The PDK used here is IHP SG13G2 with a modified .lib file: the timing, capacitance and power values were changed, while the .lef, .gds and wire RC files are unchanged. All results below are for the modified .lib, and differ from what the original PDK gives.

<file path="src/rtl/sobel_frame_sequencer.sv">
// Sobel frame sequencer: captures one N x M frame of 8-bit pixels in raster
// order, then presents every 3x3 window of that frame to a downstream
// convolution datapath with valid/ready handshaking, one window per cycle.
module sobel_frame_sequencer #(
  parameter int N = 5,
  parameter int M = 5
) (
  input  logic        clk,
  input  logic        rst,
  input  logic [7:0]  din,
  input  logic        din_valid,
  output logic        din_ready,
  output logic [71:0] win_data,
  output logic        win_valid,
  input  logic        win_ready,
  output logic [7:0]  win_row,
  output logic [7:0]  win_col,
  output logic        frame_done,
  output logic [7:0]  frame_count,
  output logic [1:0]  state
);

  localparam int DEPTH = N * M;
  localparam int AW    = $clog2(DEPTH);

  localparam logic [AW-1:0] LAST_IDX = AW'(DEPTH - 1);
  localparam logic [AW-1:0] ONE_IDX  = AW'(1);
  localparam logic [7:0]    LAST_C   = 8'(M - 3);
  localparam logic [7:0]    LAST_R   = 8'(N - 3);

  typedef enum logic [1:0] {
    IDLE = 2'b00,
    FILL = 2'b01,
    SCAN = 2'b10,
    DONE = 2'b11
  } state_t;

  state_t        st;
  logic [AW-1:0] widx;
  logic [7:0]    r;
  logic [7:0]    c;
  logic [7:0]    fcnt;
  logic [7:0]    mem [DEPTH];
  logic          accept;

  // Pixels are taken only while the frame buffer is being (re)filled.
  assign din_ready   = (st == IDLE) || (st == FILL);
  assign accept      = din_valid && din_ready;
  assign win_valid   = (st == SCAN);
  assign frame_done  = (st == DONE);
  assign win_row     = r;
  assign win_col     = c;
  assign frame_count = fcnt;
  assign state       = st;

  // Control FSM: fill the buffer, walk the window grid, pulse done, repeat.
  always_ff @(posedge clk) begin
    if (rst) begin
      st   <= IDLE;
      widx <= '0;
      r    <= '0;
      c    <= '0;
      fcnt <= '0;
    end else begin
      unique case (st)
        IDLE: begin
          // widx is already 0 here, so the write side stores pixel 0 at index 0.
          if (accept) begin
            widx <= ONE_IDX;
            st   <= FILL;
          end
        end
        FILL: begin
          if (accept) begin
            if (widx == LAST_IDX) begin
              widx <= '0;
              r    <= '0;
              c    <= '0;
              st   <= SCAN;
            end else begin
              widx <= widx + ONE_IDX;
            end
          end
        end
        SCAN: begin
          if (win_ready) begin
            if (c == LAST_C) begin
              c <= '0;
              if (r == LAST_R) begin
                r  <= '0;
                st <= DONE;
              end else begin
                r <= r + 8'd1;
              end
            end else begin
              c <= c + 8'd1;
            end
          end
        end
        DONE: begin
          fcnt <= fcnt + 8'd1;
          st   <= IDLE;
        end
        default: st <= IDLE;
      endcase
    end
  end

  // Frame buffer write port; contents are not reset since a new frame overwrites them.
  always_ff @(posedge clk) begin
    if (accept) begin
      mem[widx] <= din;
    end
  end

  // Window gather: nine buffer reads around (r, c); forced to zero outside SCAN.
  always_comb begin
    win_data = '0;
    if (st == SCAN) begin
      for (int dr = 0; dr < 3; dr++) begin
        for (int dc = 0; dc < 3; dc++) begin
          win_data[8*(3*dr+dc) +: 8] = mem[AW'((int'(r) + dr) * M + int'(c) + dc)];
        end
      end
    end
  end

endmodule

</file>
<file path="config.mk">
export PLATFORM = ihp-sg13g2
export DESIGN_NAME = sobel_frame_sequencer
export DESIGN_NICKNAME = d
export VERILOG_FILES = /design/src/rtl/sobel_frame_sequencer.sv
export SDC_FILE = /design/constraint.sdc
export NUM_CORES = 1
export LEC_CHECK = 0
export BUFFER_PORTS_ARGS = -buffer_cell sg13g2_buf_2
export CORE_MARGIN = 35
export CORE_UTILIZATION = 45
export DETAILED_ROUTE_END_ITERATION = 10
export HOLD_SLACK_MARGIN = 0.03
export LIB_FILES = /design/modified/sg13g2_stdcell_typ_1p20V_25C.lib
export PLACE_DENSITY = 0.69
export SLEW_MARGIN = 15
export SYNTH_ARGS = -nofsm -noshare
export SYNTH_HDL_FRONTEND = slang
export SYNTH_SLANG_ARGS = --single-unit
</file>
<file path="constraint.sdc">
create_clock -name clk -period 2.75 [get_ports clk]
set_input_delay 0.275 -clock clk [delete_from_list [all_inputs] [get_ports clk]]
set_output_delay 0.275 -clock clk [all_outputs]
set_load 0.005 [all_outputs]
</file>
<file path="ihp-sg13g2_excerpts/config.mk">
# Some lines of ihp-sg13g2/config.mk
# A value set with ?= is a default, which the design's own settings replace.
export DONT_USE_CELLS += \
sg13g2_lgcp_1 \
sg13g2_sighold \
sg13g2_slgcp_1 \
sg13g2_dfrbp_2
export IO_PLACER_V ?= Metal2
export IO_PLACER_H ?= Metal3
export MIN_ROUTING_LAYER    ?= Metal2
export MAX_ROUTING_LAYER    ?= Metal5
</file>
<file path="ihp-sg13g2_excerpts/tech.lef">
# Some lines of ihp-sg13g2/lef/sg13g2_tech.lef
LAYER Metal2
  TYPE ROUTING ;
  DIRECTION VERTICAL ;
  PITCH 0.48 ;
  WIDTH 0.20 ;
END Metal2
LAYER Metal3
  TYPE ROUTING ;
  DIRECTION HORIZONTAL ;
  PITCH 0.42 ;
  WIDTH 0.20 ;
END Metal3
LAYER Metal4
  TYPE ROUTING ;
  DIRECTION VERTICAL ;
  PITCH 0.48 ;
  WIDTH 0.20 ;
END Metal4
LAYER Metal5
  TYPE ROUTING ;
  DIRECTION HORIZONTAL ;
  PITCH 0.42 ;
  WIDTH 0.20 ;
END Metal5
# Some lines of ihp-sg13g2/lef/sg13g2_stdcell.lef
SITE CoreSite
  CLASS CORE ;
  SIZE 0.48 BY 3.78 ;
END CoreSite
</file>
<file path="ihp-sg13g2_excerpts/setRC.tcl">
# Some lines of ihp-sg13g2/setRC.tcl
# Resistance in kohm and capacitance in pF, per um of wire. Final timing uses extracted values instead.
set_layer_rc -layer Metal2 -resistance 2.53519E-03 -capacitance 1.69121E-04
set_layer_rc -layer Metal3 -resistance 1.54329E-03 -capacitance 1.82832E-04
set_layer_rc -layer Metal4 -resistance 6.31424E-04 -capacitance 1.66454E-04
set_layer_rc -layer Metal5 -resistance 6.84051E-04 -capacitance 8.57431E-05
set_wire_rc -signal -resistance 2.07259E-03 -capacitance 1.73072E-04
set_wire_rc -clock -resistance 2.48603E-03 -capacitance 1.44812E-04
</file>
<file path="ihp-sg13g2_excerpts/modified/cells.lib">
/* modified .lib (not the original values) */
/* Excerpt of the modified library that the flow read. Cells: for some kinds of gate, the type with
   the most total area after synthesis of the first run. Some cells of the worst setup path after
   layout of the first run are included. Some of that path's arcs have their delay table, with only
   the index points near the path's slews and loads. Where several tables fit an arc's edges, the
   slowest sets its delay; tables that set no delay on this path are left out. The other tables are
   samples, cut to their first index points. Everything else is left out. */
/* /design/modified/sg13g2_stdcell_typ_1p20V_25C.lib (modified) */
library (sg13g2_stdcell_typ_1p20V_25C) {
  delay_model : table_lookup;
  capacitive_load_unit (1,pf);
  leakage_power_unit : "1pW";
  time_unit : "1ns";
  voltage_unit : "1V";
  input_threshold_pct_fall : 50;
  input_threshold_pct_rise : 50;
  nom_voltage : 1.2;
  output_threshold_pct_fall : 50;
  output_threshold_pct_rise : 50;
  slew_lower_threshold_pct_fall : 20;
  slew_lower_threshold_pct_rise : 20;
  slew_upper_threshold_pct_fall : 80;
  slew_upper_threshold_pct_rise : 80;
  power_lut_template (POWER_7x7ds1) {
    variable_1 : input_transition_time;
    variable_2 : total_output_net_capacitance;
  }
  lu_table_template (TIMING_DELAY_7x7ds1) {
    variable_1 : input_net_transition;
    variable_2 : total_output_net_capacitance;
  }
  power_lut_template (passive_POWER_7x1ds1) {
    variable_1 : input_transition_time;
  }
  cell (sg13g2_a21o_1) {
    area : 12.7008;
    pin (X) {
      direction : "output";
      function : "((A1*A2)+B1)";
      timing () {
        related_pin : "B1";
        timing_sense : positive_unate;
        timing_type : combinational;
        when : "(A1 * !A2)";
        cell_rise (TIMING_DELAY_7x7ds1) {
          index_1 ("0.0186, 0.0966, 0.174");
          index_2 ("0.001, 0.0234");
          values ( \
            "0.0338521, 0.0762765", \
            "0.0556471, 0.0990701", \
            "0.069248, 0.114164" \
          );
        }
      }
    }
    pin (A1) {
      direction : "input";
      capacitance : 0.0033698;
    }
    pin (A2) {
      direction : "input";
      capacitance : 0.0034811;
    }
    pin (B1) {
      direction : "input";
      capacitance : 0.00326322;
    }
  }
  cell (sg13g2_a21oi_1) {
    area : 9.072;
    cell_leakage_power : 290.772;
    pin (Y) {
      direction : "output";
      function : "!((A1*A2)+B1)";
    }
    pin (A1) {
      direction : "input";
      capacitance : 0.00373726;
    }
    pin (A2) {
      direction : "input";
      capacitance : 0.00378137;
    }
    pin (B1) {
      direction : "input";
      capacitance : 0.00356908;
    }
  }
  cell (sg13g2_and2_1) {
    area : 9.072;
    cell_leakage_power : 262.835;
    pin (X) {
      direction : "output";
      function : "(A*B)";
      timing () {
        related_pin : "A";
        timing_sense : positive_unate;
        timing_type : combinational;
        cell_rise (TIMING_DELAY_7x7ds1) {
          index_1 ("0.0186, 0.0966, 0.174, 0.3294");
          index_2 ("0.001, 0.0234, 0.039");
          values ( \
            "0.0344747, 0.0702426, 0.0929682", \
            "0.0512133, 0.0874874, 0.110173", \
            "0.0621977, 0.0989014, 0.121705", \
            "0.0777223, 0.115943, 0.138619" \
          );
        }
      }
    }
    pin (A) {
      direction : "input";
      capacitance : 0.00287309;
    }
    pin (B) {
      direction : "input";
      capacitance : 0.00286582;
    }
  }
  cell (sg13g2_buf_1) {
    area : 7.2576;
    cell_leakage_power : 186.436;
    pin (X) {
      direction : "output";
      function : "A";
      internal_power () {
        related_pin : "A";
        rise_power (POWER_7x7ds1) {
          index_1 ("0.0186, 0.0966");
          index_2 ("0.001, 0.0234, 0.039");
          values ( \
            "0.00525727, 0.00563447, 0.00562478", \
            "0.00500761, 0.00531678, 0.00538744" \
          );
        }
      }
    }
    pin (A) {
      direction : "input";
      capacitance : 0.00210495;
    }
  }
  cell (sg13g2_buf_8) {
    area : 23.5872;
    pin (X) {
      direction : "output";
      function : "A";
      timing () {
        related_pin : "A";
        timing_sense : positive_unate;
        timing_type : combinational;
        cell_rise (TIMING_DELAY_7x7ds1) {
          index_1 ("0.6408, 1.263");
          index_2 ("0.001, 0.1872, 0.312");
          values ( \
            "0.12173, 0.17573, 0.201271", \
            "0.161705, 0.226282, 0.251493" \
          );
        }
      }
    }
    pin (A) {
      direction : "input";
      capacitance : 0.00796618;
    }
  }
  cell (sg13g2_dfrbpq_1) {
    area : 48.9888;
    cell_leakage_power : 1036.35;
    pin (Q) {
      direction : "output";
      function : "IQ";
      timing () {
        related_pin : "CLK";
        timing_sense : non_unate;
        timing_type : rising_edge;
        cell_rise (TIMING_DELAY_7x7ds1) {
          index_1 ("0.0186, 0.0966");
          index_2 ("0.039, 0.0648");
          values ( \
            "0.172167, 0.218882", \
            "0.197037, 0.24352" \
          );
        }
      }
    }
    pin (CLK) {
      direction : "input";
      capacitance : 0.00268659;
      internal_power () {
        rise_power (passive_POWER_7x1ds1) {
          index_1 ("0.0186, 0.0966, 0.174");
          values ( \
            "0.00938978, 0.00906142, 0.00908386" \
          );
        }
      }
    }
    pin (D) {
      direction : "input";
      capacitance : 0.00137703;
    }
    pin (RESET_B) {
      direction : "input";
      capacitance : 0.00493406;
    }
    ff (IQ,IQN) {
      clear : "RESET_B'";
      clocked_on : "CLK";
      next_state : "D";
    }
  }
  cell (sg13g2_inv_1) {
    area : 5.4432;
    cell_leakage_power : 154.358;
    pin (Y) {
      direction : "output";
      function : "!(A)";
      timing () {
        related_pin : "A";
        timing_sense : negative_unate;
        timing_type : combinational;
        cell_rise (TIMING_DELAY_7x7ds1) {
          index_1 ("0.0186, 0.0966, 0.174");
          index_2 ("0.001, 0.0234, 0.039");
          values ( \
            "0.0102824, 0.0424484, 0.0640685", \
            "0.0199167, 0.0636895, 0.086171", \
            "0.0247296, 0.080515, 0.105619" \
          );
        }
      }
    }
    pin (A) {
      direction : "input";
      capacitance : 0.00266673;
    }
  }
  cell (sg13g2_mux2_1) {
    area : 18.144;
    cell_leakage_power : 379.362;
    pin (X) {
      direction : "output";
      function : "(!S*A0)+(S*A1)";
      internal_power () {
        related_pin : "S";
        rise_power (POWER_7x7ds1) {
          index_1 ("0.0186, 0.0966");
          index_2 ("0.001, 0.0234");
          values ( \
            "0.00671681, 0.00699845", \
            "0.00664922, 0.00691658" \
          );
        }
      }
    }
    pin (A0) {
      direction : "input";
      capacitance : 0.00255811;
    }
    pin (A1) {
      direction : "input";
      capacitance : 0.00265384;
    }
    pin (S) {
      direction : "input";
      capacitance : 0.00464629;
    }
  }
  cell (sg13g2_mux4_1) {
    area : 38.1024;
    pin (X) {
      direction : "output";
      function : "(A0*(!S0*!S1))+(A1*(S0*!S1))+(A2*(!S0*S1))+(A3*(S0*S1))";
      timing () {
        related_pin : "S0";
        timing_sense : negative_unate;
        timing_type : combinational;
        when : "(A2 * !A3 * S1)";
        cell_fall (TIMING_DELAY_7x7ds1) {
          index_1 ("0.0186, 0.0966, 0.174");
          index_2 ("0.001, 0.0234, 0.039");
          values ( \
            "0.181197, 0.256474, 0.293885", \
            "0.218018, 0.293165, 0.330675", \
            "0.241507, 0.316572, 0.353675" \
          );
        }
      }
    }
    pin (A0) {
      direction : "input";
      capacitance : 0.00255981;
    }
    pin (A1) {
      direction : "input";
      capacitance : 0.00253896;
    }
    pin (A2) {
      direction : "input";
      capacitance : 0.00255857;
    }
    pin (A3) {
      direction : "input";
      capacitance : 0.00261539;
    }
    pin (S0) {
      direction : "input";
      capacitance : 0.00758888;
    }
    pin (S1) {
      direction : "input";
      capacitance : 0.00461661;
    }
  }
  cell (sg13g2_nand2_1) {
    area : 7.2576;
    cell_leakage_power : 164.116;
    pin (Y) {
      direction : "output";
      function : "!(A*B)";
      timing () {
        related_pin : "B";
        timing_sense : negative_unate;
        timing_type : combinational;
        cell_fall (TIMING_DELAY_7x7ds1) {
          index_1 ("0.0186, 0.0966, 0.174");
          index_2 ("0.001, 0.0234");
          values ( \
            "0.0185823, 0.0679328", \
            "0.031638, 0.0874818", \
            "0.0392047, 0.10407" \
          );
        }
      }
    }
    pin (A) {
      direction : "input";
      capacitance : 0.00354969;
    }
    pin (B) {
      direction : "input";
      capacitance : 0.00366309;
    }
  }
  cell (sg13g2_nor2_1) {
    area : 7.2576;
    cell_leakage_power : 146.775;
    pin (Y) {
      direction : "output";
      function : "!(A+B)";
      timing () {
        related_pin : "A";
        timing_sense : negative_unate;
        timing_type : combinational;
        cell_rise (TIMING_DELAY_7x7ds1) {
          index_1 ("0.0186, 0.0966, 0.174");
          index_2 ("0.001, 0.0234, 0.039");
          values ( \
            "0.0373336, 0.153896, 0.233799", \
            "0.0583934, 0.181596, 0.261768", \
            "0.0698365, 0.205764, 0.286959" \
          );
        }
      }
    }
    pin (A) {
      direction : "input";
      capacitance : 0.00291905;
    }
    pin (B) {
      direction : "input";
      capacitance : 0.0028023;
    }
  }
  cell (sg13g2_o21ai_1) {
    area : 9.072;
    cell_leakage_power : 344.461;
    pin (Y) {
      direction : "output";
      function : "!((A1+A2)*B1)";
      timing () {
        related_pin : "B1";
        timing_sense : negative_unate;
        timing_type : combinational;
        when : "(!A1 * A2)";
        cell_rise (TIMING_DELAY_7x7ds1) {
          index_1 ("0.0186, 0.0966, 0.174");
          index_2 ("0.001, 0.0234");
          values ( \
            "0.0128435, 0.0508929", \
            "0.0244961, 0.0721554", \
            "0.030631, 0.0898905" \
          );
        }
      }
    }
    pin (A1) {
      direction : "input";
      capacitance : 0.00273096;
    }
    pin (A2) {
      direction : "input";
      capacitance : 0.00270589;
    }
    pin (B1) {
      direction : "input";
      capacitance : 0.0025998;
    }
  }
  cell (sg13g2_or2_1) {
    area : 9.072;
    cell_leakage_power : 209.109;
    pin (X) {
      direction : "output";
      function : "(A+B)";
      timing () {
        related_pin : "A";
        timing_sense : positive_unate;
        timing_type : combinational;
        cell_rise (TIMING_DELAY_7x7ds1) {
          index_1 ("0.0186, 0.0966, 0.174");
          index_2 ("0.001, 0.0234, 0.039");
          values ( \
            "0.03382, 0.0734046, 0.0994644", \
            "0.0561182, 0.0960168, 0.122108", \
            "0.0704982, 0.110918, 0.136985" \
          );
        }
      }
    }
    pin (A) {
      direction : "input";
      capacitance : 0.00251812;
    }
    pin (B) {
      direction : "input";
      capacitance : 0.00234306;
    }
  }
  cell (sg13g2_tiehi) {
    area : 7.2576;
    cell_leakage_power : 128.326;
    pin (L_HI) {
      direction : "output";
      function : "1";
    }
  }
  cell (sg13g2_xnor2_1) {
    area : 14.5152;
    cell_leakage_power : 303.837;
    pin (Y) {
      direction : "output";
      function : "!(A^B)";
      timing () {
        related_pin : "B";
        timing_sense : non_unate;
        timing_type : combinational;
        cell_rise (TIMING_DELAY_7x7ds1) {
          index_1 ("0.0186, 0.0966, 0.174");
          index_2 ("0.039, 0.0648, 0.108");
          values ( \
            "0.216186, 0.335086, 0.533922", \
            "0.245229, 0.364222, 0.563448", \
            "0.273423, 0.392429, 0.591507" \
          );
        }
      }
    }
    pin (A) {
      direction : "input";
      capacitance : 0.00477852;
    }
    pin (B) {
      direction : "input";
      capacitance : 0.00432506;
    }
  }
}
</file>
(results with the modified .lib)
-- Use of the excerpt's cells after synthesis of the first run
- cells by type (library cell ; count ; total area (um^2)):
    dfrbpq_1 ; 231 ; 11316.4
    mux2_1 ; 448 ; 8128.5
    mux4_1 ; 209 ; 7963.4
    buf_1 ; 122 ; 885.4
    nand2_1 ; 121 ; 878.2
    buf_8 ; 37 ; 872.7
    a21oi_1 ; 95 ; 861.8
    nor2_1 ; 77 ; 558.8
    xnor2_1 ; 35 ; 508.0
    o21ai_1 ; 51 ; 462.7
    and2_1 ; 48 ; 435.5
    a21o_1 ; 13 ; 165.1
    or2_1 ; 17 ; 154.2
    inv_1 ; 21 ; 114.3
    tiehi ; 1 ; 7.3
    other types (23) ; 347 ; 4145.3
    all cells ; 1873 ; 37457.6

-- Cell delays on the worst setup path of the routed design of the first run
Loads are pin plus wire capacitance. Wire resistance can move a delay away from a plain table lookup.
- kind: reg2out
- launch clock arrival: 0.1440 ns
- arc by arc (library cell ; arc ; transitions ; wire delay to the input (ns) ; slew at the input (ns) ; load capacitance (pF) ; cell delay (ns) ; output arrival (ns)):
    dfrbpq_1 ; CLK -> Q ; rise -> rise ; 0.0000 ; 0.0139 ; 0.0408 ; 0.1737 ; 0.3177
    buf_1 ; A -> X ; rise -> rise ; 0.0003 ; 0.1106 ; 0.0194 ; 0.0846 ; 0.4026
    buf_1 ; A -> X ; rise -> rise ; 0.0002 ; 0.0524 ; 0.0251 ; 0.0806 ; 0.4834
    buf_1 ; A -> X ; rise -> rise ; 0.0006 ; 0.0651 ; 0.0431 ; 0.1141 ; 0.5980
    and2_1 ; A -> X ; rise -> rise ; 0.0001 ; 0.1082 ; 0.0358 ; 0.1071 ; 0.7052
    nand2_1 ; B -> Y ; rise -> fall ; 0.0003 ; 0.0794 ; 0.0063 ; 0.0416 ; 0.7471
    o21ai_1 ; B1 -> Y ; fall -> rise ; 0.0000 ; 0.0331 ; 0.0039 ; 0.0202 ; 0.7674
    a21o_1 ; B1 -> X ; rise -> rise ; 0.0000 ; 0.0382 ; 0.0062 ; 0.0493 ; 0.8167
    xnor2_1 ; B -> Y ; rise -> rise ; 0.0000 ; 0.0261 ; 0.0974 ; 0.4844 ; 1.3012
    buf_8 ; A -> X ; rise -> rise ; 0.0064 ; 0.6523 ; 0.0532 ; 0.1375 ; 1.4451
    buf_2 ; A -> X ; rise -> rise ; 0.0003 ; 0.0369 ; 0.0542 ; 0.0868 ; 1.5322
    mux4_1 ; S0 -> X ; rise -> fall ; 0.0007 ; 0.0700 ; 0.0210 ; 0.2725 ; 1.8054
    mux4_1 ; A2 -> X ; fall -> fall ; 0.0004 ; 0.0907 ; 0.0075 ; 0.2073 ; 2.0131
    and2_1 ; B -> X ; fall -> fall ; 0.0001 ; 0.0487 ; 0.0035 ; 0.0424 ; 2.0556
    buf_2 ; A -> X ; fall -> fall ; 0.0000 ; 0.0118 ; 0.0097 ; 0.0416 ; 2.0973
- arrival time: 2.0975 ns
- data required time: 2.4750 ns
- slack: 0.3775 ns

(results with the modified .lib)
==> metrics.yaml, run 1 <==
pwr-share-clk_pct: 40.7
grt_util_all_layers_pct: 8.98
hpwl_mm: 73.3
fin_skew_ns: 0.00397
syn_avg_cell_area_um2: 20.0
cp_top_family: "buffers and inverters"
numCtsBuffers: 39
drt_iter0_markers: 992
dieArea_mm2: 0.129
min_period_ns: 2.37
drv_fanout: 0
cpMaxStageDelayCell: "xnor2_1"
via_per_inst: 7.23
routedWlPerCell_um: 41.0
power_switching_uw: 1430
io_pins: 113
status: "completed"
grt_overflow_total: 0
synth-seq-cells: 231
numClockSinks: 231
grt_util_metal2_pct: 20.5
min_to: "win_row[1]$_SDFFE_PP0P_"
vias: 16100
drv_slew: 0
path_cells: "buf_1 -> buf_1 -> buf_1 -> and2_1 -> nand2_1 -> o21ai_1 -> a21o_1 -> xnor2_1 -> buf_8 -> buf_2 -> mux4_1 -> mux4_1 -> and2_1 -> buf_2"
cp-end-kind: "output port"
diodes: 0
nNetsFinal: 2237
routed_wl_mm: 91.4
power_frac_seq_pct: 53.0
path_class: "flip-flop to output port"
yosys-top-cells-area: "dfrbpq_1, mux2_1, mux4_1"
cts_hold_buf: 0
yosysSeqAreaShare_pct: 30.2
r2r_end: "win_col[5]$_SDFFE_PP0P_"
fin_area_mm2: 0.0406
antenna_found_initial: 0
nWellTaps: 0
synth_flop_cell: "dfrbpq_1"
start_util_pct: 45.9
intPower_uw: 6280
setup_viol: 0
cap_violations: 0
reg2reg_from: "widx[1]$_SDFFE_PP0P_"
cts_setup_buffers: 0
crit_top_cell: "buf_1"
min_path_cells: 2
synth_area_mm2: 0.0375
grtUsagemetal4_pct: 0.262
r2r_slack_ns: 1.16
dr.pass1.iters: 4
peakVddDrop_v: 0.00527
areaGrowthSynthToFinish_pct: 8.31
p_per_area_mw_per_mm2: 190
path_max_fanout: 8
ant_nets: 0
drcViolationCount: 0
cts_root_buf: "buf_16"
r2r_cells: 8
min_from: "win_row[1]$_SDFFE_PP0P_"
hold_class: "flip-flop to flip-flop"
finalSetupTns_ns: 0
fin_util_pct: 49.7
postPlaceCellArea_mm2: 0.0387
period_share_pct: 86.3
drive_above_1_share_pct: 8.98
top_usage_layer: "Metal2"
yosysTopAreaCellShare_pct: 30.2
p_comb_share_pct: 6.3
worstPathRequired_ns: 2.48
first_global_vias: 16200
rsz0062_at_grt: "no"
io_buffer_count: 112
switching_share_pct: 18.6
finalHoldViolCount: 0
die_h_um: 359
insertion_delay_ns: 0.15
netlist_instances: 1873
grt_max_degree: 9
rows: 75
clockBufferDepth: 3
post_cts_resized: 0
fmax_mhz: 422
cp_slowest_stage_delay_ns: 0.48
grt_use_metal3_pct: 15.6
crit_arrival_ns: 2.10
max_slew.worst_pin.slew_ns: 0.682
clk_pin_slew_worst_paths_ns: 0.01
htreeDepth: 3
startpoint_type: "flip-flop"
slew_headroom_pct: 72.8
synth_top_area_cell: "dfrbpq_1"
gp_congestion: 0.562
core_mm2: 0.0816
p_leak_uw: 5.99
ys_warn_count: 1
cts_tree: "done"
grt_pass1_wl_mm: 132
die_w_um: 359
ys_types: 38
crit_buf_inv: 6
-- logic make-up (layout without fill, tap and decap cells) --
kind of cell	after synthesis	in the layout	share of synthesized area, %
compound gates	194	194	5.17
buf+inv	293	418	9.24
xor+xnor	61	61	2.36
flops	231	231	30.2
simple gates	435	435	9.98
other cells	1	231	0.0194
mux	658	658	43.0
-- worst register-to-register path, stage delays in order, from the launching register on --
cell      delay (ns)
dfrbpq_1        0.15
nor2_1          0.07
nand4_1         0.10
nor2_1          0.53
a22oi_1         0.17
nor2b_1         0.24
nor2b_1         0.15
xnor2_1         0.08
nor2_1          0.03
-- power groups by stage --
stage | registers, µW | clock network (µW) | logic (µW)
after global routing | 4100 | 3280 | 522
after floorplan | 4070 | 0 | 356
after CTS | 4090 | 3150 | 470
after global placement | 4100 | 0 | 455
after detailed placement | 4110 | 0 | 465
final | 4090 | 3140 | 487
-- sequential cells by signal, indices dropped and copies added (netlist names) --
register,cells
mem,200
frame_count,8
win_col,8
win_row,8
widx,5
state,2
-- area by class of cell --
cell class / count / area [µm²]
clock buffer: 42 / 1910
sequential: 231 / 11300
fill: 4515 / 41100
multi-input combinational: 1348 / 22700
clock inverter: 2 / 12.7
tie: 231 / 1680
inverter: 23 / 129
timing repair buffer: 351 / 2860
-- cells in the mapped netlist, types with 48 or more instances --
cell type  number
mux2_1        448
dfrbpq_1      231
mux4_1        209
buf_1         122
nand2_1       121
a21oi_1        95
nor2_1         77
buf_2          52
nand2b_1       52
buf_4          51
o21ai_1        51
and2_1         48
-- layer usage --
metal   vias up  routed length, µm
Metal3      582              44200
Metal2     7771              43400
Metal5        -                108
Metal4       12               3710
Metal1     7735                  -
-- cell usage in the layout, fill, tap and decap left out, types with 2 or more instances in the layout --
master | synthesis | final
mux2_1 | 448 | 448
dfrbpq_1 | 231 | 231
tiehi | 1 | 231
buf_1 | 122 | 212
mux4_1 | 209 | 209
buf_2 | 52 | 133
nand2_1 | 121 | 121
a21oi_1 | 95 | 95
nor2_1 | 77 | 77
nand2b_1 | 52 | 52
o21ai_1 | 51 | 51
and2_1 | 48 | 48
buf_16 | 8 | 42
xnor2_1 | 35 | 35
nand3_1 | 34 | 34
xor2_1 | 26 | 26
nor3_1 | 23 | 23
inv_1 | 21 | 22
or2_1 | 17 | 17
a22oi_1 | 17 | 17
a221oi_1 | 15 | 15
a21o_1 | 13 | 13
nor2b_1 | 13 | 13
nand4_1 | 11 | 11
nand3b_1 | 8 | 8
nor4_1 | 8 | 8
nor2_2 | 7 | 7
and3_1 | 4 | 4
inv_2 | 2 | 3
a21oi_2 | 3 | 3
nor3_2 | 3 | 3
or3_1 | 3 | 3
and4_1 | 3 | 3
buf_8 | 37 | 3
buf_4 | 51 | 3
nor2b_2 | 2 | 2
-- metrics by stage --
step | hold slack, ns | power [µW] | setup WS, ns | cells
final | 0.198 | 7720 | 0.378 | 2228
after global routing | 0.179 | 7900 | 0.268 | 2228
after CTS | 0.183 | 7710 | 0.418 | 2228
after detailed placement | 0.192 | 4570 | 0.590 | 2184
after global placement | 0.189 | 4560 | 0.631 | 2184
after floorplan | 0.183 | 4430 | 1.39 | 2103
-- worst max path at each step --
stage / start / to / cells after the start
final: win_col[1]$_SDFFE_PP0P_ / win_data[22] / 14
after floorplan: win_col[2]$_SDFFE_PP0P_ / win_data[65] / 12
after detailed placement: win_col[1]$_SDFFE_PP0P_ / win_data[55] / 13
after CTS: win_col[1]$_SDFFE_PP0P_ / win_data[55] / 13
after global placement: win_col[1]$_SDFFE_PP0P_ / win_data[55] / 13
after global routing: win_row[3]$_SDFFE_PP0P_ / win_data[52] / 8
(Power assumes the default switching activity.)
==> run 2, diff against run 1 <==
--- a/config.mk
+++ b/config.mk
@@ -8,7 +8,9 @@
 export BUFFER_PORTS_ARGS = -buffer_cell sg13g2_buf_2
 export CORE_MARGIN = 35
 export CORE_UTILIZATION = 45
+export CTS_BUF_LIST = sg13g2_buf_8
 export DETAILED_ROUTE_END_ITERATION = 10
+export GPL_TIMING_DRIVEN = 0
 export HOLD_SLACK_MARGIN = 0.03
 export LIB_FILES = /design/modified/sg13g2_stdcell_typ_1p20V_25C.lib
 export PLACE_DENSITY = 0.69
(results with the modified .lib)
==> run 2 against run 1 <==
  * Clock power fell by 36%
  * Worst hold slack lost 0.0036 ns
  * Core utilization grew 2.0 points
==> metrics.yaml, run 2 (synthesis gave the netlist of run 1 again) <==
status: "completed"
htreeDepth: 3  # unchanged
io_pins: 113  # unchanged
die_h_um: 359  # unchanged
drv_slew: 0  # unchanged
antenna_found_initial: 0  # unchanged
path_cells: "buf_16 -> buf_16 -> buf_1 -> buf_16 -> buf_2 -> buf_16 -> a21oi_1 -> a22oi_1 -> buf_1 -> nand3_1 -> nand2_1 -> buf_4 -> buf_2 -> buf_4 -> buf_1 -> buf_4 -> buf_1 -> mux4_1 -> nand2_1 -> a21oi_1 -> buf_2"
metal4_length_mm: 9.58  # +160%
min_period_ns: 2.71  # +0.336 ns
path_max_fanout: 8  # unchanged
min_from: "win_row[7]$_SDFFE_PP0P_"
final_cell_mix: "mux2_1, buf_1, dfrbpq_1, tiehi, mux4_1"
hold_class: "flip-flop to flip-flop"
grt_overflow_total: 0  # unchanged
setup_viol: 0  # unchanged
period_share_pct: 98.5  # +12 points
insertion_delay_ns: 0.17  # +0.02 ns
via_per_inst: 7.50  # +3.8%
first_global_vias: 17500  # +8.2%
rsz0062_at_grt: "no"
grt_use_metal3_pct: 20.9  # +5.3 points
nNetsFinal: 2413  # +7.9%
gp_congestion: 0.620  # +10%
grt_pass1_wl_mm: 161  # +23%
hpwl_mm: 95.6  # +30%
vias: 18000  # +12%
crit_arrival_ns: 2.43  # +0.33 ns
path_class: "flip-flop to output port"
power_uw: 6590  # -15%
hold_ws_ns: 0.195  # -0.00360 ns
cap_violations: 0  # unchanged
p_leak_uw: 5.79  # -3.4%
routed_wl_mm: 118  # +29%
die_w_um: 359  # unchanged
start_util_pct: 45.9  # unchanged
cp-end-kind: "output port"
top_usage_layer: "Metal2"
largest-register: "mem"
cpMaxStageDelayCell: "buf_1"
numClockSinks: 231  # unchanged
metal3WireLength_mm: 57.4  # +30%
drcViolationCount: 0  # unchanged
finalHoldViolCount: 0  # unchanged
drt_iter0_markers: 1761  # +78%
finalSetupTns_ns: 0  # unchanged
diodes: 0  # unchanged
grt_util_metal2_pct: 23.7  # +3.3 points
numCtsBuffers: 39  # unchanged
grtUsagemetal4_pct: 1.37  # +1.1 points
worstPathRequired_ns: 2.48  # about the same
reg2reg_from: "win_row[1]$_SDFFE_PP0P_"
fmax_mhz: 369  # -12%
peakVddDrop_v: 0.00490  # -7.1%
p_per_area_mw_per_mm2: 156  # -18%
grt_util_all_layers_pct: 11.7  # +2.7 points
drv_fanout: 0  # unchanged
max_slew.worst_pin.slew_ns: 0.444  # -0.238 ns
crit_buf_inv: 14  # +8
areaGrowthSynthToFinish_pct: 12.8
metal2_length_mm: 47.6  # +9.8%
largest_reg_flops: 200  # unchanged
cp_top_family: "buffers and inverters"
fin_util_pct: 51.7  # +2.0 points
slew_headroom_pct: 82.3  # +9.5 points
dr.pass1.iters: 5  # +1
core_mm2: 0.0816  # unchanged
grt_max_degree: 9  # unchanged
rows: 75  # unchanged
cp_slowest_stage_delay_ns: 0.23  # -0.25 ns
io_buffer_count: 101  # -9.8%
startpoint_type: "flip-flop"
cts_tree: "done"
cp-startpoint: "win_row[1]$_SDFFE_PP0P_"
clk_pin_slew_worst_paths_ns: 0.02  # about the same
clockBufferDepth: 3  # unchanged
final_common_cell: "mux2_1"
nWellTaps: 0  # unchanged
ant_nets: 0  # unchanged
cts_root_buf: "buf_8"
fin_skew_ns: 0.0110  # +0.00707 ns
drive_above_1_share_pct: 13.7  # +4.7 points
routedWlPerCell_um: 49.2  # +20%
dieArea_mm2: 0.129  # unchanged
fill_cells: 4467  # -1.1%
run 2: cell types whose count changed in the layout (fill, tap and decap cells not counted):
cell / previous run / this run
buf_16: 42 / 8
buf_8: 3 / 80
buf_4: 3 / 51
buf_2: 133 / 171
buf_1: 212 / 260
run 2: stage by stage:
stage          cells  worst slack (ns)  area, µm²
2_1_floorplan   2103              1.39      39100
3_3_place_gp    2204             0.919      40000
3_5_place_dp    2356            0.0702      41100
4_1_cts         2405           0.00330      42200
5_1_grt         2405            0.0109      42200
6_report        2405            0.0410      42200
run 2: routing by layer:
metal   up-vias  part of all wire [%]
Metal1     8109                     -
Metal2     8502                    40
Metal3     1233                    49
Metal4      188                   8.1
Metal5        -                   3.0
run 2: worst paths after layout:
kind / cells past startpoint / endpoint / slack (ns)
max: 21 / win_data[28] / 0.04
min: 2 / win_row[7]$_SDFFE_PP0P_ / 0.19
max reg2reg: 17 / win_row[1]$_SDFFE_PP0P_ / 1.34
min reg2reg: 2 / win_row[7]$_SDFFE_PP0P_ / 0.19
run 2: what timing repair did:
| item | CTS | global route |
|---|---|---|
| resized for setup | 6 | 10 |
| setup buffers | 4 | 0 |
| hold buffers | 0 | 0 |
| setup endpoints to repair | 25 | 36 |
| pin swaps | 2 | 0 |
| gates cloned | 0 | 0 |
run 2: area by class of cell:
class,instances,area (µm²),area share (%)
clock inverter,2,12.7,0.0301
multi-input combinational,1348,22700,53.7
tie,231,1680,3.97
timing repair buffer,257,2080,4.93
inverter,23,129,0.305
sequential,231,11300,26.8
clock buffer,43,1010,2.40
buffer,270,3330,7.89
run 2: worst reg2reg max path, delay by kind of cell, from the launching register on:
family,cells,stage delay [ns]
flip-flops,1,0.14
buffers and inverters,11,0.87
AND/OR/NAND/NOR,4,0.24
AO/OA/AOI/OAI,2,0.10
run 2: power by group:
| part | switching [µW] | total (µW) | internal [µW] |
|---|---|---|---|
| combinational | 283 | 508 | 224 |
| clock | 928 | 2000 | 1070 |
| sequential | 75.6 | 4080 | 4000 |
==> run 3, diff against run 2 <==
==> constraint.sdc (replaced) <==
create_clock -name clk -period 2.75 [get_ports clk]
set_input_delay 0.4125 -clock clk [delete_from_list [all_inputs] [get_ports clk]]
set_output_delay 0.4125 -clock clk [all_outputs]
set_load 0.005 [all_outputs]
(results with the modified .lib)
==> run 3 against run 2 <==
  * Final cell count barely moved
  * Global-route usage barely moved
  * Wire length rose by 0.19%
  * Clock skew fell by 0.00055 ns
  * Sequential share of layout area barely moved
  * Sequential power barely moved
  * Sequential cell count did not move
  * Register-to-register slack barely moved
  * Count of clock-buffer cells in the layout did not move
  * Non-clock buffer count rose by 1
  * Core utilization barely moved
  * Critical endpoint is now win_data[54]
  * Largest power group unchanged
==> metrics.yaml, run 3 (synthesis gave the netlist of run 1 again) <==
finalHoldViolCount: 0  # unchanged
ant_nets: 0  # unchanged
slew_headroom_pct: 82.1  # -0.22 points
p_per_area_mw_per_mm2: 156  # -0.13%
areaGrowthSynthToFinish_pct: 12.9  # about the same
crit_arrival_ns: 2.23  # -0.20 ns
path_class: "flip-flop to output port"
io_pins: 113  # unchanged
via_per_inst: 7.53  # +0.37%
period_share_pct: 96.2  # -2.3 points
cts_root_buf: "buf_8"
io_buffer_count: 101  # unchanged
start_util_pct: 45.9  # unchanged
peakVddDrop_v: 0.00499  # +1.9%
startpoint_type: "flip-flop"
drt_iter0_markers: 1662  # -5.6%
drv_fanout: 0  # unchanged
numClockSinks: 231  # unchanged
fin_skew_ns: 0.0105  # -0.000552 ns
largest_reg_flops: 200  # unchanged
insertion_delay_ns: 0.17  # about the same
numCtsBuffers: 39  # unchanged
grt_util_all_layers_pct: 11.7  # about the same
hpwl_mm: 95.6  # unchanged
die_w_um: 359  # unchanged
cts_hold_buf: 0  # unchanged
routedWlPerCell_um: 49.2  # +0.15%
drcViolationCount: 0  # unchanged
worstPathRequired_ns: 2.34  # -0.14 ns
reg2reg_from: "win_col[0]$_SDFFE_PP0P_"
vias: 18100  # +0.42%
final_common_cell: "mux2_1"
final_cell_mix: "mux2_1, buf_1, dfrbpq_1, tiehi, mux4_1"
min_from: "win_row[7]$_SDFFE_PP0P_"
diodes: 0  # unchanged
min_to: "win_row[7]$_SDFFE_PP0P_"
drive_above_1_share_pct: 14.1  # +0.45 points
r2r_cells: 13  # -4
cp-end-kind: "output port"
cts_tree: "done"
grt_max_degree: 9  # unchanged
routed_wl_mm: 118  # +0.19%
fmax_mhz: 378  # +2.4%
die_h_um: 359  # unchanged
clk_pin_slew_worst_paths_ns: 0.02  # about the same
rows: 75  # unchanged
gp_congestion: 0.620  # unchanged
min_period_ns: 2.65  # -0.0624 ns
largest-register: "mem"
antenna_found_initial: 0  # unchanged
nWellTaps: 0  # unchanged
core_mm2: 0.0816  # unchanged
dieArea_mm2: 0.129  # unchanged
r2r_slack_ns: 1.35  # about the same
max_slew.worst_pin.slew_ns: 0.449  # +0.00542 ns
first_global_vias: 17500  # +0.011%
setup_viol: 0  # unchanged
status: "completed"
nNetsFinal: 2414  # +0.041%
hold_class: "flip-flop to flip-flop"
htreeDepth: 3  # unchanged
r2r_end: "win_row[2]$_SDFFE_PP0P_"
grt_pass1_wl_mm: 161  # unchanged
cap_violations: 0  # unchanged
grt_overflow_total: 0  # unchanged
hold_ws_ns: 0.195  # +0.0000820 ns
clockBufferDepth: 3  # unchanged
min_path_cells: 2  # unchanged
fin_util_pct: 51.8  # about the same
drv_slew: 0  # unchanged
p_leak_uw: 5.78  # about the same
path_max_fanout: 8  # unchanged
dr.pass1.iters: 5  # unchanged
-- run 3: cell count changes in the layout (fill, tap and decap cells not counted) --
cell and change:
buf_2 +10, buf_1 -9, nor4_1 -1, nor4_2 +1
-- run 3: cell type report --
cell class,count,area (µm²)
fillers,4465,39400
multi-input cells,1348,22700
flip-flops and latches,231,11300
plain buffers,270,3330
repair buffers,258,2110
tie cells,231,1680
clock buffers,43,1010
inverters,23,129
clock inverters,2,12.7
-- run 3: worst max-delay path: stages (launching register included) --
cell      delay, ns
dfrbpq_1       0.14
buf_16         0.05
buf_16         0.03
buf_2          0.08
buf_16         0.05
buf_2          0.10
xor2_1         0.11
buf_4          0.06
buf_1          0.10
xor2_1         0.12
buf_4          0.09
buf_8          0.05
buf_2          0.12
buf_8          0.07
buf_2          0.13
buf_4          0.09
buf_2          0.11
mux4_1         0.20
buf_1          0.06
mux4_1         0.17
and2_1         0.06
buf_2          0.05
-- run 3: routing by layer --
metal   track usage, %  routed length, µm  part of all wire (%)  up-vias
Metal1               -                  -                     -     8099
Metal3            20.9              57600                    49     1252
Metal4            1.32              10300                   8.7      179
Metal2            23.8              47100                    40     8577
Metal5           0.901               3540                   3.0        -
-- run 3: what timing repair did --
action | in CTS | in global routing
pin swaps | 2 | 1
resized for setup | 17 | 10
endpoints found under the hold margin | 0 | 0
setup endpoints to repair | 43 | 38
setup buffers | 4 | 1
-- run 3: through the flow --
step                cells  TNS [ns]  total power, µW  setup WS [ns]  instance area (µm²)
finish               2406         0             6590          0.103                42300
global route         2406  -0.00530             6730       -0.00530                42300
CTS                  2405         0             6560        0.00776                42200
detailed placement   2356    -0.225             4580        -0.0673                41100
global placement     2204         0             4550          0.781                40000
floorplan            2103         0             4430           1.26                39100
-- run 3: worst max-delay path by stage --
stage	depth (start not counted)	slack, ns	from	endpoint
2_1_floorplan	12	1.26	win_col[2]$_SDFFE_PP0P_	win_data[65]
3_3_place_gp	13	0.78	win_row[1]$_SDFFE_PP0P_	win_data[52]
3_5_place_dp	20	-0.07	win_row[1]$_SDFFE_PP0P_	win_data[22]
4_1_cts	20	0.008	win_row[0]$_SDFFE_PP0P_	win_data[68]
5_1_grt	20	-0.005	win_row[1]$_SDFFE_PP0P_	win_data[22]
6_report	21	0.10	win_row[1]$_SDFFE_PP0P_	win_data[54]
-- run 3: report_power, final --
part / internal (µW) / switching, µW / total, µW
combinational: 224 / 282 / 507
sequential: 4000 / 76.5 / 4080
clock: 1070 / 925 / 2000
